`src/rtl/fe_inv.sv`:
```
// Curve25519 field inverter: out = in^(p-2) mod p, p = 2^255-19, through an external
// pipelined field multiplier using a fixed left-to-right square-and-multiply schedule.
//
// state | meaning
// IDLE  | waiting for an operand; holds the result until the consumer takes it
// ISSUE | registers multiplier operands (r*r for SQR, r*x for MUL)
// WAIT  | down-counts the multiplier latency, then captures mul_result into r
module fe_inv #(
   parameter int MUL_LAT = 3
) (
   input  logic         clk,
   input  logic         rst_n,
   input  logic         in_valid_i,
   output logic         in_ready_o,
   input  logic [254:0] in_data_i,
   output logic         out_valid_o,
   input  logic         out_ready_i,
   output logic [254:0] out_data_o,
   output logic         busy_o,
   output logic [255:0] mul_a_o,
   output logic [255:0] mul_b_o,
   input  logic [254:0] mul_result_i
);

   localparam logic [254:0] P      = 255'h0 - 255'd19;
   // low five bits of the exponent p-2; every bit above them is 1
   localparam logic [7:0]   EXP_LO = 8'b0000_1011;
   localparam logic [7:0]   LAT_M1 = 8'(MUL_LAT - 1);

   typedef enum logic [1:0] {S_IDLE, S_ISSUE, S_WAIT} state_t;
   typedef enum logic {PH_SQR, PH_MUL} phase_t;

   state_t         state_q, state_d;
   phase_t         phase_q, phase_d;
   logic [254:0]   x_q, x_d;
   logic [254:0]   r_q, r_d;
   logic [7:0]     i_q, i_d;
   logic [7:0]     cnt_q, cnt_d;
   logic [255:0]   mul_a_q, mul_a_d;
   logic [255:0]   mul_b_q, mul_b_d;
   logic           out_valid_q, out_valid_d;
   logic [254:0]   out_data_q, out_data_d;
   logic           busy_q, busy_d;
   logic           accept;

   function automatic logic [254:0] canon(input logic [254:0] v);
      return (v >= P) ? (v - P) : v;
   endfunction

   function automatic logic exp_bit(input logic [7:0] idx);
      return (idx >= 8'd5) ? 1'b1 : EXP_LO[idx[2:0]];
   endfunction

   assign in_ready_o  = (state_q == S_IDLE) && !out_valid_q;
   assign accept      = in_valid_i && in_ready_o;
   assign out_valid_o = out_valid_q;
   assign out_data_o  = out_data_q;
   assign busy_o      = busy_q;
   assign mul_a_o     = mul_a_q;
   assign mul_b_o     = mul_b_q;

   always_comb begin
      state_d     = state_q;
      phase_d     = phase_q;
      x_d         = x_q;
      r_d         = r_q;
      i_d         = i_q;
      cnt_d       = cnt_q;
      mul_a_d     = mul_a_q;
      mul_b_d     = mul_b_q;
      out_valid_d = out_valid_q;
      out_data_d  = out_data_q;
      busy_d      = busy_q;

      if (out_valid_q && out_ready_i) begin
         out_valid_d = 1'b0;
      end

      case (state_q)
         S_IDLE: begin
            if (accept) begin
               // exponent bit 254 is consumed by starting with r = x
               x_d     = canon(in_data_i);
               r_d     = canon(in_data_i);
               i_d     = 8'd253;
               phase_d = PH_SQR;
               busy_d  = 1'b1;
               state_d = S_ISSUE;
            end
         end
         S_ISSUE: begin
            mul_a_d = {1'b0, r_q};
            mul_b_d = {1'b0, (phase_q == PH_SQR) ? r_q : x_q};
            cnt_d   = LAT_M1;
            state_d = S_WAIT;
         end
         S_WAIT: begin
            if (cnt_q != 8'd0) begin
               cnt_d = cnt_q - 8'd1;
            end else begin
               r_d = mul_result_i;
               if ((phase_q == PH_SQR) && exp_bit(i_q)) begin
                  phase_d = PH_MUL;
                  state_d = S_ISSUE;
               end else if (i_q == 8'd0) begin
                  // the final product may be non-canonical; reduce it on the way out
                  out_data_d  = canon(mul_result_i);
                  out_valid_d = 1'b1;
                  busy_d      = 1'b0;
                  state_d     = S_IDLE;
               end else begin
                  i_d     = i_q - 8'd1;
                  phase_d = PH_SQR;
                  state_d = S_ISSUE;
               end
            end
         end
         default: begin
            state_d = S_IDLE;
         end
      endcase
   end

   always_ff @(posedge clk or negedge rst_n) begin
      if (!rst_n) begin
         state_q     <= S_IDLE;
         phase_q     <= PH_SQR;
         x_q         <= '0;
         r_q         <= '0;
         i_q         <= '0;
         cnt_q       <= '0;
         mul_a_q     <= '0;
         mul_b_q     <= '0;
         out_valid_q <= 1'b0;
         out_data_q  <= '0;
         busy_q      <= 1'b0;
      end else begin
         state_q     <= state_d;
         phase_q     <= phase_d;
         x_q         <= x_d;
         r_q         <= r_d;
         i_q         <= i_d;
         cnt_q       <= cnt_d;
         mul_a_q     <= mul_a_d;
         mul_b_q     <= mul_b_d;
         out_valid_q <= out_valid_d;
         out_data_q  <= out_data_d;
         busy_q      <= busy_d;
      end
   end

endmodule

```
`config.mk`:
```
export PLATFORM = ihp-sg13g2
export DESIGN_NAME = fe_inv
export DESIGN_NICKNAME = d
export VERILOG_FILES = /design/src/rtl/fe_inv.sv
export SDC_FILE = /design/constraint.sdc
export NUM_CORES = 2
export LEC_CHECK = 0
export ABC_AREA = 1
export BUFFER_PORTS_ARGS = -buffer_cell sg13g2_buf_4
export CAP_MARGIN = 30
export CELL_PAD_IN_SITES_DETAIL_PLACEMENT = 1
export CELL_PAD_IN_SITES_GLOBAL_PLACEMENT = 2
export CORE_MARGIN = 17
export CORE_UTILIZATION = 37
export DETAILED_ROUTE_END_ITERATION = 12
export PLACE_DENSITY = 0.88
export REMOVE_ABC_BUFFERS = 1
export SYNTH_ARGS = -nofsm -noshare
export SYNTH_HDL_FRONTEND = slang
export SYNTH_SLANG_ARGS = --single-unit
```
`constraint.sdc`:
```
create_clock -name clk -period 2 [get_ports clk]
set_input_delay 0.2 -clock clk [delete_from_list [all_inputs] [get_ports clk]]
set_output_delay 0.2 -clock clk [all_outputs]
set_load 0.01 [all_outputs]
```
# After elaboration in Yosys (flattened, before gate mapping)
# Memory sizes are Yosys's and may differ from the RTL's.
# Cells that the tools add are included.
[op_classes]
add_sub_neg = 4
order_cmp = 4
n_eq_ne = 9
mux = 35
bitwise_logic = 3
reduce_logical = 18
[op_table]
columns = ["operator", "count"]
rows = [
  ["$mux W255", 5],
  ["$ge A255 B255 Y1 const B", 2],
  ["$pmux W255 S2", 1],
  ["$sub A255 B255 Y255 const B", 2],
  ["$mux W8", 5],
  ["$pmux W8 S2", 2],
  ["$mux W1", 17],
  ["$sub A8 B1 Y8 const B", 2],
  ["$ne A2 B2 Y1 const B", 6],
  ["$reduce_and A5 Y1", 2],
  ["$ge A8 B3 Y1 const B", 1],
  ["$logic_not A8 Y1", 1],
  ["$reduce_and A4 Y1", 2],
  ["$reduce_bool A8 Y1", 1],
  ["$pmux W2 S3", 1],
  ["$reduce_and A2 Y1", 3],
  ["$logic_and A1 B1 Y1", 4],
  ["$lt A3 B4 Y1 const B", 1],
  ["$mux W2", 2],
  ["$pmux W1 S2", 2],
  ["$reduce_bool A2 Y1", 2],
  ["$ne A3 B3 Y1 const B", 1],
  ["$not A1 Y1", 3],
  ["$reduce_and A3 Y1", 1],
  ["4 further kinds", 4],
]
[word_totals]
ff_bits = 1296
rom_bits = 8
in_bits = 514
output_inout_bits = 770
memories = 1
[mem_list]
columns = ["name", "depth", "word_bits", "rd", "rd_ports_with_merged_regs", "wr", "line_no", "source"]
rows = [
  ["(no name shown)", 8, 1, 1, 0, 0, "51", "return (idx >= 8'd5) ? 1'b1 : EXP_LO[idx[2:0]];"],
]

# Logic depth before layout (Yosys ltp)
[depth]
word_depth = 7
mapped_depth = 17
mapped_depth_nobuf = 14

# Least setup slack after synthesis
# No wires, ideal clock.
[synth_path]
path_type = "flip-flop to flip-flop"
from = "register cnt_q[0]"
to = "register r_q[128]"
setup_time_ps = 127
arrival_time_ps = 1312
t_required_ps = 1873
setup_slack_ps = 561
path_stages_with_launch = 18
synth_period_minus_slack_ps = 1439
path_cell_list = "dfrbpq_1 buf_4 nor2_2 nand2_2 nor4_2 nand2_2 nor2_2 nor2_2 a21oi_2 inv_2 nor2_2 buf_8 inv_8 buf_16 buf_8 a21oi_2 o21ai_1 o21ai_1"
[synth_between]
elab_chain_cells = 3
[synth_lines]
columns = ["element", "line_no", "source"]
rows = [
  ["start: declaration", "38", "logic [7:0] cnt_q, cnt_d;"],
  ["start signal: assignment", "143", "cnt_q <= cnt_d;"],
  ["$reduce_bool A8 Y1", "98", "if (cnt_q != 8'd0) begin"],
  ["$ne A2 B2 Y1 (no source line)", "-", ""],
  ["$reduce_and A3 Y1 (no source line)", "-", ""],
  ["end signal: assignment", "141", "r_q <= r_d;"],
  ["end: declaration", "36", "logic [254:0] r_q, r_d;"],
]
# No other way between the ends.
# A chain may end at the register's enable or synchronous reset.

# Final worst setup path
[layout_path]
from = "input mul_result_i[161]"
to = "register out_data_q[130] (netlist: out_data_o[130])"
[layout_between]
elab_chain_cells = 2
[layout_lines]
columns = ["element", "line_no", "source"]
rows = [
  ["start: declaration", "22", "input logic [254:0] mul_result_i"],
  ["$ge A255 B255 Y1", "47", "return (v >= P) ? (v - P) : v;"],
  ["$mux W255", "47", ""],
  ["end signal: assignment", "147", "out_data_q <= out_data_d;"],
  ["end: declaration", "42", "logic [254:0] out_data_q, out_data_d;"],
]
# No other way between the ends.

==> metrics.md <==
| Metric | Value |
|---|---|
| Outcome | `finished with violations` |
| Violated checks | `fanout limit, setup timing` |
| Cts bufs inserted | `211` |
| Max Cap Violations | `0` |
| Post-route ant nets | `0` |
| CTS root buffer | `buf_16` |
| Mapped cell area | `111000 sq um` |
| Via count | `58700` |
| Pin count of the biggest net entering global routing | `17` |
| Final Hold Vio Count | `0` |
| CTS Sinks | `1296` |
| Final worst slack | `-0.0883 ns` |
| Synth cell types | `33` |
| Residual DRC | `0` |
| Slew HR | `85.9%` |
| PwrDens | `417 nW/um^2` |
| First-pass iteration count of the detailed router | `5` |
| DRT iter0 DRCs | `4085` |
| Final core occ | `51.8%` |
| Synth area leaders | `dfrbpq_1 (57%), a21oi_1 (4.3%), o21ai_1 (4.3%), mux2_1 (4.2%), inv_1 (3.9%)` |
| Period minus WS final | `2.09 ns` |
| Post-DP Area | `135000 sq um` |
| GRT Total Usage | `14.9%` |
| Switch Pwr | `11.0 mW` |
| Clk buf depth | `4` |
| TritonCTS clock tree | `built` |
| Commonest cells after routing, fill and taps aside | `buf_4 (1360), dfrbpq_1 (1294), buf_1 (955)` |
| Setup violators final | `145` |
| HPWL Detailed | `324000 um` |
| Part of the power in combinational logic | `7.1%` |
| Place WS | `-0.711 ns` |
| Core area | `298000 sq um` |
| Layout Nets | `9588` |
| Reg clk slew, reported paths | `0.03 ns` |
| Die X | `581 um` |
| Initial antenna violation count | `8` |
| Share of cells above drive strength 1 | `24.0%` |
| Post-synthesis sequential area ratio | `57.3%` |
| Row count | `144` |
| Die height | `581 um` |
| Sw frac | `17.2%` |
| Grt ovf | `0` |
| Clk network pwr share | `37.1%` |
| Initial core utilization | `37.2%` |
| Area leader, netlist | `dfrbpq_1` |
| Full die area | `338000 sq um` |
| Synth top area share | `57.3%` |
| Synth-to-Final Area Change | `39.2%` |
| Worst Setup End Kind | `flip-flop` |
| Worst path required time | `2.32 ns` |
| Vias in the first global route | `60700` |
| Leak pwr | `9420 nW` |
| Pint | `53.2 mW` |
| Fin. max-slew vios | `0` |
| GPL Wtd Cong | `0.632` |
| WHS | `0.194 ns` |
| RSZ-0062 raised after global routing | `true` |
| Reg power frac | `55.8%` |
| Tap Cells | `0` |
| Drt wl/cell | `45.2 um` |
| Slew @ Worst Pin | `0.353 ns` |
| Critical Path Start Type | `input pin` |
| Critical-path maximum fanout | `8` |
| # IOs | `1284` |
| Worst Clk Skew | `0.0456 ns` |
| First-pass GRT wire length | `560000 um` |
| Synthesis Warnings | `1` |
| PortBufs | `1281` |
| Via density | `6.46` |
| Fmax achieved | `479 MHz` |
| Worst-Skew Late Latency | `0.47 ns` |
| Commonest non-fill, non-tap cell in the layout | `buf_4` |
| Fin crit share | `104%` |
| Yosys reg bits | `1296` |
| Routed wire length | `410000 um` |
| Overall Power | `64.3 mW` |
| Arr. time, crit path | `2.41 ns` |
| Final instance area | `154000 sq um` |
| H-tree lvl count | `5` |
| Pins over their fanout limit | `1` |
| Maximum vdd drop | `16.5 mV` |
| Cells after Synth | `6182` |
| Post-Synthesis Mean Instance Area | `17.9 sq um` |
| Crit Path Class | `input pin to flip-flop` |
| Worst min path class | `input pin to flip-flop` |
## logic make-up (layout without fill, tap and decap cells)
| family | after synthesis | in the layout | share of synthesized area (%) |
|---|---|---|---|
| other | 1 | 8 | 0.00655 |
| AO/OA/AOI/OAI | 1808 | 1808 | 17.3 |
| XOR/XNOR | 2 | 2 | 0.0262 |
| AND/OR/NAND/NOR | 1569 | 1569 | 11.6 |
| buffers and inverters | 1250 | 4141 | 9.62 |
| flip-flops | 1296 | 1296 | 57.3 |
| multiplexers | 256 | 256 | 4.19 |
## power groups by stage
stage,registers [mW],clock network (mW),logic [mW]
3_5_place_dp,36.1,0,3.85
6_report,35.9,23.8,4.56
4_1_cts,35.9,23.7,4.39
2_1_floorplan,36.1,0,0.859
5_1_grt,35.9,24.8,4.83
3_3_place_gp,36.1,0,3.77
## final timing paths
path | from | endpoint | slack (ns) | cells after the start
min in group asynchronous | rst_n | out_data_o[132] | 0.61 | 3
hold / removal | in_data_i[205] | x_q[205] | 0.19 | 4
max in group asynchronous | rst_n | x_q[36] | 0.71 | 7
setup / recovery | mul_result_i[161] | out_data_o[130] | -0.09 | 17
setup reg to reg | cnt_q[1] | cnt_q[6] | -0.05 | 23
hold reg to reg | cnt_q[7] | cnt_q[7] | 0.28 | 2
## Yosys cell counts
master,n
nor2_1,382
a21o_1,251
buf_8,108
a21oi_2,249
nand3_1,23
mux2_1,256
nor3_2,6
xnor2_1,2
buf_16,23
nor4_2,1
inv_2,5
a22oi_1,256
and2_1,1
o21ai_1,525
dfrbpq_1,1296
or2_1,1
nor4_1,33
inv_1,790
nand2_2,3
nor2b_1,257
nor3_1,273
tielo,1
nor2_2,7
inv_4,3
buf_2,51
buf_1,233
nand4_1,37
buf_4,36
nand2_1,523
a21oi_1,527
inv_8,1
nand2b_1,21
nand3b_1,1
## metrics by stage
step,std cells,TNS (ns)
6_report,9080,-4.93
5_1_grt,9076,-0.529
4_1_cts,8965,0
3_5_place_dp,8322,-266.94
3_3_place_gp,8319,-257.35
2_1_floorplan,5732,-
## per-layer routing
layer | track usage [%] | vias to the layer above | routed length [um] | part of all wire (%)
Metal5 | 0.0459 | - | 640 | 0.16
Metal4 | 1.27 | 42 | 21600 | 5.3
Metal3 | 24.5 | 1969 | 185000 | 45
Metal2 | 34.9 | 29100 | 203000 | 49
Metal1 | - | 27500 | - | -
## state kept, by name (all words and copies together) (netlist names)
register,cells
busy_o,1
cnt_q,8
i_q,8
mul_a_o,255
mul_b_o,255
out_data_o,255
out_valid_o,1
phase_q,1
r_q,255
state_q,2
x_q,255
## worst max-delay path: stages
cell	delay, ns
dlygate4sd3_1	0.36
buf_4	0.10
inv_1	0.04
nor4_1	0.19
nand2b_1	0.17
nor2_1	0.12
nand2_1	0.10
nor2_1	0.12
buf_8	0.11
nand3_1	0.09
nor2b_2	0.12
buf_2	0.17
buf_8	0.13
buf_8	0.10
buf_1	0.10
nor3_2	0.05
a21o_1	0.11
## cell type report
class                   instances  area, sq um
diodes                          6         32.7
clock buffers                 213         9660
fillers                     19100       143000
inverters                     799         4400
multi-input cells            3635        36700
flip-flops and latches       1296        63500
tie cells                       2         14.5
repair buffers               3129        39900
## repair_timing
item	CTS	global route
hold endpoints to repair	617	144
setup endpoints to repair	196	164
gates resized for setup	20	66
setup buffers	7	25
hold buffers	423	91
pin swaps	4	9
Note: power is estimated with default switching activity, not from simulation.
